===== config.mk =====
export PLATFORM = asap7
export DESIGN_NAME = alu_shift_stage
export DESIGN_NICKNAME = d
export VERILOG_FILES = /design/src/rtl/alu_shift_stage.sv
export SDC_FILE = /design/constraint.sdc
export NUM_CORES = 1
export LEC_CHECK = 0
export ABC_AREA = 1
export BUFFER_PORTS_ARGS = -buffer_cell BUFx2_ASAP7_75t_R
export CORE_MARGIN = 1.5
export CORE_UTILIZATION = 49
export CORNER = WC
export DETAILED_ROUTE_END_ITERATION = 12
export PLACE_DENSITY = 0.77
export SLEW_MARGIN = 20
export SYNTH_ARGS = -nofsm -noshare
export SYNTH_HDL_FRONTEND = slang
export SYNTH_SLANG_ARGS = --single-unit

===== constraint.sdc =====
# times in ps, capacitances in fF
create_clock -name clk -period 310 [get_ports clk]
set_input_delay 62 -clock clk [delete_from_list [all_inputs] [get_ports clk]]
set_output_delay 62 -clock clk [all_outputs]
set_load 2 [all_outputs]

===== src/rtl/alu_shift_stage.sv =====
// Post-ALU stage: optional shift/rotate through carry, one bit per clock,
// with the final word and flags held behind a valid/ready handshake.
module alu_shift_stage #(
  parameter int WIDTH = 4,
  parameter int AMT_W = $clog2(WIDTH)
) (
  input  logic             clk,
  input  logic             rst_n,
  input  logic             in_valid,
  output logic             in_ready,
  input  logic [WIDTH-1:0] in_r,
  input  logic             in_c,
  input  logic [1:0]       shift_op,
  input  logic [AMT_W-1:0] shift_amt,
  output logic             out_valid,
  input  logic             out_ready,
  output logic [WIDTH-1:0] out_data,
  output logic             out_c,
  output logic             out_z,
  output logic             out_n
);

  typedef enum logic [1:0] {
    IDLE  = 2'd0,
    SHIFT = 2'd1,
    HOLD  = 2'd2
  } state_t;

  localparam logic [1:0] OP_PASS = 2'b00;
  localparam logic [1:0] OP_SLL  = 2'b01;
  localparam logic [1:0] OP_SRL  = 2'b10;
  localparam logic [1:0] OP_RRC  = 2'b11;

  state_t           state_reg, state_next;
  logic [WIDTH-1:0] work_reg, work_next;
  logic             carry_reg, carry_next;
  logic [AMT_W-1:0] cnt_reg, cnt_next;
  logic [1:0]       op_reg, op_next;

  // State and datapath registers
  always_ff @(posedge clk or negedge rst_n) begin
    if (!rst_n) begin
      state_reg <= IDLE;
      work_reg  <= '0;
      carry_reg <= 1'b0;
      cnt_reg   <= '0;
      op_reg    <= OP_PASS;
    end else begin
      state_reg <= state_next;
      work_reg  <= work_next;
      carry_reg <= carry_next;
      cnt_reg   <= cnt_next;
      op_reg    <= op_next;
    end
  end

  // Next-state logic; a pass op or zero amount skips SHIFT entirely
  always_comb begin
    state_next = state_reg;
    case (state_reg)
      IDLE: begin
        if (in_valid) begin
          if (shift_op == OP_PASS || shift_amt == '0) state_next = HOLD;
          else                                         state_next = SHIFT;
        end
      end
      SHIFT: begin
        if (cnt_reg == AMT_W'(1)) state_next = HOLD;
      end
      HOLD: begin
        if (out_ready) state_next = IDLE;
      end
      default: state_next = IDLE;
    endcase
  end

  // Datapath: load in IDLE, single-bit step per SHIFT cycle, frozen in HOLD
  always_comb begin
    work_next  = work_reg;
    carry_next = carry_reg;
    cnt_next   = cnt_reg;
    op_next    = op_reg;
    case (state_reg)
      IDLE: begin
        if (in_valid) begin
          work_next  = in_r;
          carry_next = in_c;
          op_next    = shift_op;
          cnt_next   = shift_amt;
        end
      end
      SHIFT: begin
        cnt_next = cnt_reg - AMT_W'(1);
        case (op_reg)
          OP_SLL: begin
            carry_next = work_reg[WIDTH-1];
            work_next  = {work_reg[WIDTH-2:0], 1'b0};
          end
          OP_SRL: begin
            carry_next = work_reg[0];
            work_next  = {1'b0, work_reg[WIDTH-1:1]};
          end
          OP_RRC: begin
            carry_next = work_reg[0];
            work_next  = {carry_reg, work_reg[WIDTH-1:1]};
          end
          default: ;
        endcase
      end
      default: ;
    endcase
  end

  // Outputs
  always_comb begin
    in_ready  = (state_reg == IDLE);
    out_valid = (state_reg == HOLD);
  end

  assign out_data = work_reg;
  assign out_c    = carry_reg;
  assign out_z    = (work_reg == '0);
  assign out_n    = work_reg[WIDTH-1];

endmodule


==> results of run 1 <==
## synthesized netlist by cell type
library cell / number
AOI211x1: 2
BUFx12f: 2
AND4x1: 1
AOI21x1: 7
NOR2x2: 3
AND2x4: 1
NAND2x2: 5
DFFASRHQNx1: 11
NAND3x1: 3
AO21x1: 3
INVx2: 2
OAI22x1: 3
BUFx2: 2
NOR3x1: 1
OA21x2: 2
AND3x1: 4
INVx8: 1
OAI21x1: 9
NOR2x1: 5
BUFx3: 1
OR3x1: 2
TIEHIx1: 1
NAND2x1: 8
AND2x2: 7
INVx1: 8
## path summary, 6_finish.rpt
path,to,slack (ps),cells past startpoint
max,out_valid,-23,5
min,out_data[2]$_DFFE_PN0P_,19,2
max reg2reg,out_data[0]$_DFFE_PN0P_,-17,8
min reg2reg,cnt_reg[0]$_DFFE_PN0P_,94,1
max in group asynchronous,op_reg[0]$_DFFE_PN0P_,263,2
min in group clk,state_reg[1]$_DFFE_PN0P_,32,3
## final cells by class
cell class | count | area, um^2
Clock buffer | 4 | 0.423
Fill cell | 136 | 6.23
Inverter | 11 | 0.656
Multi-Input combinational cell | 66 | 7.51
Sequential cell | 11 | 4.17
Tap cell | 36 | 1.05
Tie cell | 11 | 0.481
Timing Repair Buffer | 53 | 4.42
## layer usage
layer	track usage [%]	vias to the layer above
M7	0	-
M6	0	0
M5	2.79	0
M4	1.65	15
M3	10.4	65
M2	11.1	528
M1	-	420
## logic make-up (layout without fill, tap and decap cells)
family	Yosys count	after routing	share of synthesized area, %
buffers and inverters	16	68	10.5
DFF	11	11	32.0
and+or+nand+nor	40	40	33.2
other	1	11	0.336
AOI/OAI and AO/OA	26	26	23.9
## power by group
part,switching [mW],internal (mW)
Combinational,0.121,0.114
Clock,0.0122,0.0183
Sequential,0.0141,0.0565
## metrics by stage
stage / hold slack, ps / instances
2_1_floorplan: 33.8 / 104
3_3_place_gp: 73.3 / 167
3_5_place_dp: 73.7 / 167
4_1_cts: 21.2 / 187
5_1_grt: 18.3 / 192
6_report: 19.3 / 192
## critical path: stages, from the launching register on
cell and delay, ps:
DFFASRHQNx1 97, BUFx6f 40, INVx8 11, BUFx6f 21, NOR2x1 11, BUFx3 30
## what timing repair did
| item | in CTS | in global routing |
|---|---|---|
| pin swaps | 8 | 2 |
| setup endpoints to repair | 13 | 19 |
| hold endpoints to repair | 11 | 0 |
| hold buffers | 1 | 0 |
| setup buffers | 15 | 5 |
| gates cloned | 0 | 0 |
| resized for setup | 12 | 5 |
==> results.sh, run 1 <==
export IMPL_status="finished with violations"
export IMPL_failed_checks="setup timing"
export IMPL_hold_path_class="in -> async"
export IMPL_cts_tree="built"
export IMPL_htree_levels=1
export IMPL_place_gp_congestion=0.503
export IMPL_via_count=1028
export IMPL_fin_skew_ps=5.25
export IMPL_p_total_uw=336
export IMPL_portBuffers=21
export IMPL_clockRootBuffer="BUFx2"
export IMPL_cts_sinks=11
export IMPL_nets=170
export IMPL_place_ws_ps=-3.42
export IMPL_fin_crit_sh_pct=108
export IMPL_maxCapViolations=0
export IMPL_stdcell_area_um2=18.7
export IMPL_yosys_warnings=1
export IMPL_fin_crit_ps=333
export IMPL_wl_m2_um=105
export IMPL_cts_made_buffers=3
export IMPL_synth_top_area_share_pct=32.0
export IMPL_layout_commonest_cell="BUFx2"
export IMPL_setup_violations=13
export IMPL_grt_pass1_vias=1023
export IMPL_drc=0
export IMPL_crit_path_end_kind="output port"
export IMPL_ioPinCount=22
export IMPL_final_cell_mix="42 x BUFx2, 11 x DFFASRHQNx1, 11 x TIEHIx1, 9 x OAI21x1"
export IMPL_die_width_um=8.16
export IMPL_syn_area_um2=13.0
export IMPL_powerDensity_mw_per_mm2=18000
export IMPL_relSlewSlack_pct=75.3
export IMPL_clock_path_buffers=2
export IMPL_critPathLaunch="state_reg[0]$_DFFE_PN0P_"
export IMPL_timing_fmax_mhz=3000
export IMPL_yosysSeqAreaShare_pct=32.0
export IMPL_place_area_um2=16.3
export IMPL_floorplan_die_area_um2=66.5
export IMPL_cp_start_kind="flip-flop"
export IMPL_die_y_um=8.16
export IMPL_grt_pass1_wl_um=450
export IMPL_grtUsageTotal_pct=5.30
export IMPL_leakage_nw=195
export IMPL_top_layer_used="M5"
export IMPL_path_max_fanout=4
export IMPL_initial_core_util_pct=52.3
export IMPL_hold_viol_final=0
export IMPL_path_class="reg -> out"
export IMPL_ir_drop_v=0.00798
export IMPL_synth_area_leaders="DFFASRHQNx1 32%, OAI21x1 8.1%, AOI21x1 6.3%"
export IMPL_dp_hpwl_um=219
export IMPL_wl_m3_um=130
export IMPL_synth_seq_cells=11
export IMPL_first_pass_iters=2
export IMPL_largest_reg_flops=4
export IMPL_crit_arrival_ps=271
export IMPL_avgViaCountPerCell=5.35
export IMPL_syn_inst=94
export IMPL_grt_ovfl_total=0
export IMPL_grt_max_degree=12
export IMPL_wl_m4_um=20
export IMPL_drive_above_1_share_pct=51.9
export IMPL_cp_required_ps=248
export IMPL_fin_setup_tns_ps=-146
export IMPL_rows=18
export IMPL_synth_avg_cell_area_um2=0.139
export IMPL_wire_per_inst_um=1.43
export IMPL_yosysTopAreaCell="DFFASRHQNx1"
export IMPL_r2r_start="state_reg[0]$_DFFE_PN0P_"
export IMPL_n_antenna_cell=0
export IMPL_ant_nets=0
export IMPL_synth_cell_types=25
export IMPL_worst_pin_slew_ps=78.9
export IMPL_post_route_util_pct=75.0
export IMPL_wl_um=275
export IMPL_drt_iter0_drc=9
export IMPL_area_growth_pct=43.5
export IMPL_drv_slew=0
export IMPL_clk_pin_slew_worst_paths_ps=38
export IMPL_clkLatencyLatePin_ps=61
export IMPL_rsz0062_at_grt="true"
export IMPL_coreArea_um2=24.9
export IMPL_fin_ws_ps=-23.4
Note: power is estimated with default switching activity, not from simulation.
==> run 2: changes to the inputs <==
PLACE_DENSITY = 0.89   (was 0.77)
==> run 2 against run 1 <==
  * The run still ends with setup timing unresolved
  * Final cell count down 3.6%
  * Sequential share of layout area up 0.50 points
  * Sequential cell count unchanged
  * Clock power down 27%
  * Count of clock-buffer cells in the layout unchanged
  * Die area unchanged
  * Largest power group unchanged
  * Combinational power about the same
  * Non-clock buffer count down 7
  * Worst setup slack worse by 1.2 ps
  * Global-route usage up 0.44 points
  * Final area down 2.2%
  * Sequential power up 3%
==> results.sh, run 2 (synthesized netlist as in run 1, its figures left out) <==
export IMPL_stdcell_area_um2=18.3
export IMPL_use_m4_pct=1.83
export IMPL_grtUsagem2_pct=11.8
export IMPL_cp_required_ps=248
export IMPL_path_class="reg -> out"
export IMPL_cp_start_kind="flip-flop"
export IMPL_maxCapViolations=0
export IMPL_grt_pass1_vias=1020
export IMPL_crit_path_end_kind="output port"
export IMPL_largest_reg_flops=4
export IMPL_cts_tree="built"
export IMPL_grt_ovfl_total=0
export IMPL_place_inst=164
export IMPL_wire_per_inst_um=1.75
export IMPL_path_max_fanout=3
export IMPL_grt_busiest_layer="M3"
export IMPL_cts_made_buffers=3
export IMPL_layout_commonest_cell="BUFx2"
export IMPL_place_area_um2=16.0
export IMPL_setup_violations=12
export IMPL_ir_drop_v=0.00828
export IMPL_clock_path_buffers=2
export IMPL_fin_hold_ws_ps=21.1
export IMPL_htree_levels=1
export IMPL_drc=0
export IMPL_critPathLaunch="state_reg[0]$_DFFE_PN0P_"
export IMPL_hold_viol_final=0
export IMPL_drive_above_1_share_pct=51.0
export IMPL_m3_usage_pct=12.4
export IMPL_fin_ws_ps=-24.7
export IMPL_drv_slew=0
export IMPL_dp_hpwl_um=220
export IMPL_coreArea_um2=24.9
export IMPL_rows=18
export IMPL_first_pass_iters=2
export IMPL_fin_cells=185
export IMPL_die_width_um=8.16
export IMPL_grt_pass1_wl_um=492
export IMPL_leakage_nw=188
export IMPL_via_count=1098
export IMPL_avgViaCountPerCell=5.94
export IMPL_fin_crit_sh_pct=108
export IMPL_relSlewSlack_pct=74.8
export IMPL_clkLatencyLatePin_ps=60
export IMPL_fin_crit_ps=335
export IMPL_wl_um=324
export IMPL_portBuffers=21
export IMPL_failed_checks="setup timing"
export IMPL_timing_fmax_mhz=2990
export IMPL_powerDensity_mw_per_mm2=18100
export IMPL_nets=163
export IMPL_rsz0062_at_grt="true"
export IMPL_status="finished with violations"
export IMPL_grt_max_degree=12
export IMPL_hold_path_class="in -> async"
export IMPL_place_gp_congestion=0.502
export IMPL_initial_core_util_pct=52.3
export IMPL_crit_arrival_ps=273
export IMPL_clk_pin_slew_worst_paths_ps=36
export IMPL_cts_sinks=11
export IMPL_worst_pin_slew_ps=80.7
export IMPL_ant_nets=0
export IMPL_drt_iter0_drc=19
export IMPL_rrSetupSlack_ps=-24
export IMPL_area_growth_pct=40.4
export IMPL_setup_worst_path_end="out_valid"
export IMPL_r2r_end="op_reg[0]$_DFFE_PN0P_"
export IMPL_n_antenna_cell=0
export IMPL_r2r_start="state_reg[0]$_DFFE_PN0P_"
export IMPL_fin_skew_ps=2.66
export IMPL_r2r_cells=6
export IMPL_final_cell_mix="36 x BUFx2, 11 x DFFASRHQNx1, 11 x TIEHIx1, 9 x OAI21x1"
export IMPL_die_y_um=8.16
export IMPL_grtUsageTotal_pct=5.75
export IMPL_clockRootBuffer="BUFx2"
export IMPL_ioPinCount=22
export IMPL_post_route_util_pct=73.4
export IMPL_floorplan_die_area_um2=66.5
==> run 2: metal layers <==
| metal | up-vias | routed length, um | part of all wire [%] |
|---|---|---|---|
| M6 | 0 | 0 | 0 |
| M4 | 19 | 29 | 9.0 |
| M7 | - | 0 | 0 |
| M5 | 0 | 12 | 3.7 |
| M1 | 406 | - | - |
| M3 | 77 | 177 | 55 |
| M2 | 596 | 103 | 32 |
==> run 2: where the power goes <==
part,switching [mW],internal (mW),total (mW),leakage [nW]
combinational,0.125,0.112,0.237,159
clock,0.0120,0.0102,0.0222,3.77
sequential,0.0158,0.0565,0.0724,25.9
total,0.153,0.178,0.332,188
==> run 2: repair_timing <==
action | 4_1_cts | 5_1_grt
gates resized for setup | 16 | 5
pin swaps | 3 | 1
endpoints found under the setup margin | 17 | 18
hold endpoints to repair | 5 | 0
setup buffers | 10 | 6
hold buffers | 1 | 0
==> run 2: through the flow <==
| step | total power, mW | TNS (ps) | setup slack [ps] |
|---|---|---|---|
| 2_1_floorplan | 0.231 | -5.21 | -5.21 |
| 6_report | 0.332 | -183 | -24.7 |
| 3_5_place_dp | 0.260 | -78.7 | -22.3 |
| 5_1_grt | 0.343 | -289 | -34.0 |
| 3_3_place_gp | 0.256 | -33.6 | -16.4 |
| 4_1_cts | 0.313 | -146 | -24.8 |
==> run 2: area by class of cell <==
type                    instances  area (um^2)
tie cells                      11        0.481
fillers                       106         6.63
well taps                      36         1.05
repair buffers                 46         4.02
clock buffers                   4        0.292
flip-flops and latches         11         4.17
inverters                      11        0.656
multi-input cells              66         7.63
==> run 2: worst min path at each step <==
| stage | startpoint | to | slack [ps] |
|---|---|---|---|
| detailed placement | rst_n | out_c$_DFFE_PN0P_ | 74 |
| floorplan | rst_n | cnt_reg[0]$_DFFE_PN0P_ | 34 |
| finish | rst_n | out_c$_DFFE_PN0P_ | 21 |
| global placement | rst_n | out_data[0]$_DFFE_PN0P_ | 74 |
| global route | rst_n | out_c$_DFFE_PN0P_ | 20 |
| CTS | rst_n | out_c$_DFFE_PN0P_ | 22 |
==> run 2: critical path, cell delays in order (launching register included) <==
cell         delay (ps)
DFFASRHQNx1          97
BUFx6f               40
INVx8                13
BUFx12f              22
NOR2x2               11
BUFx6f               29
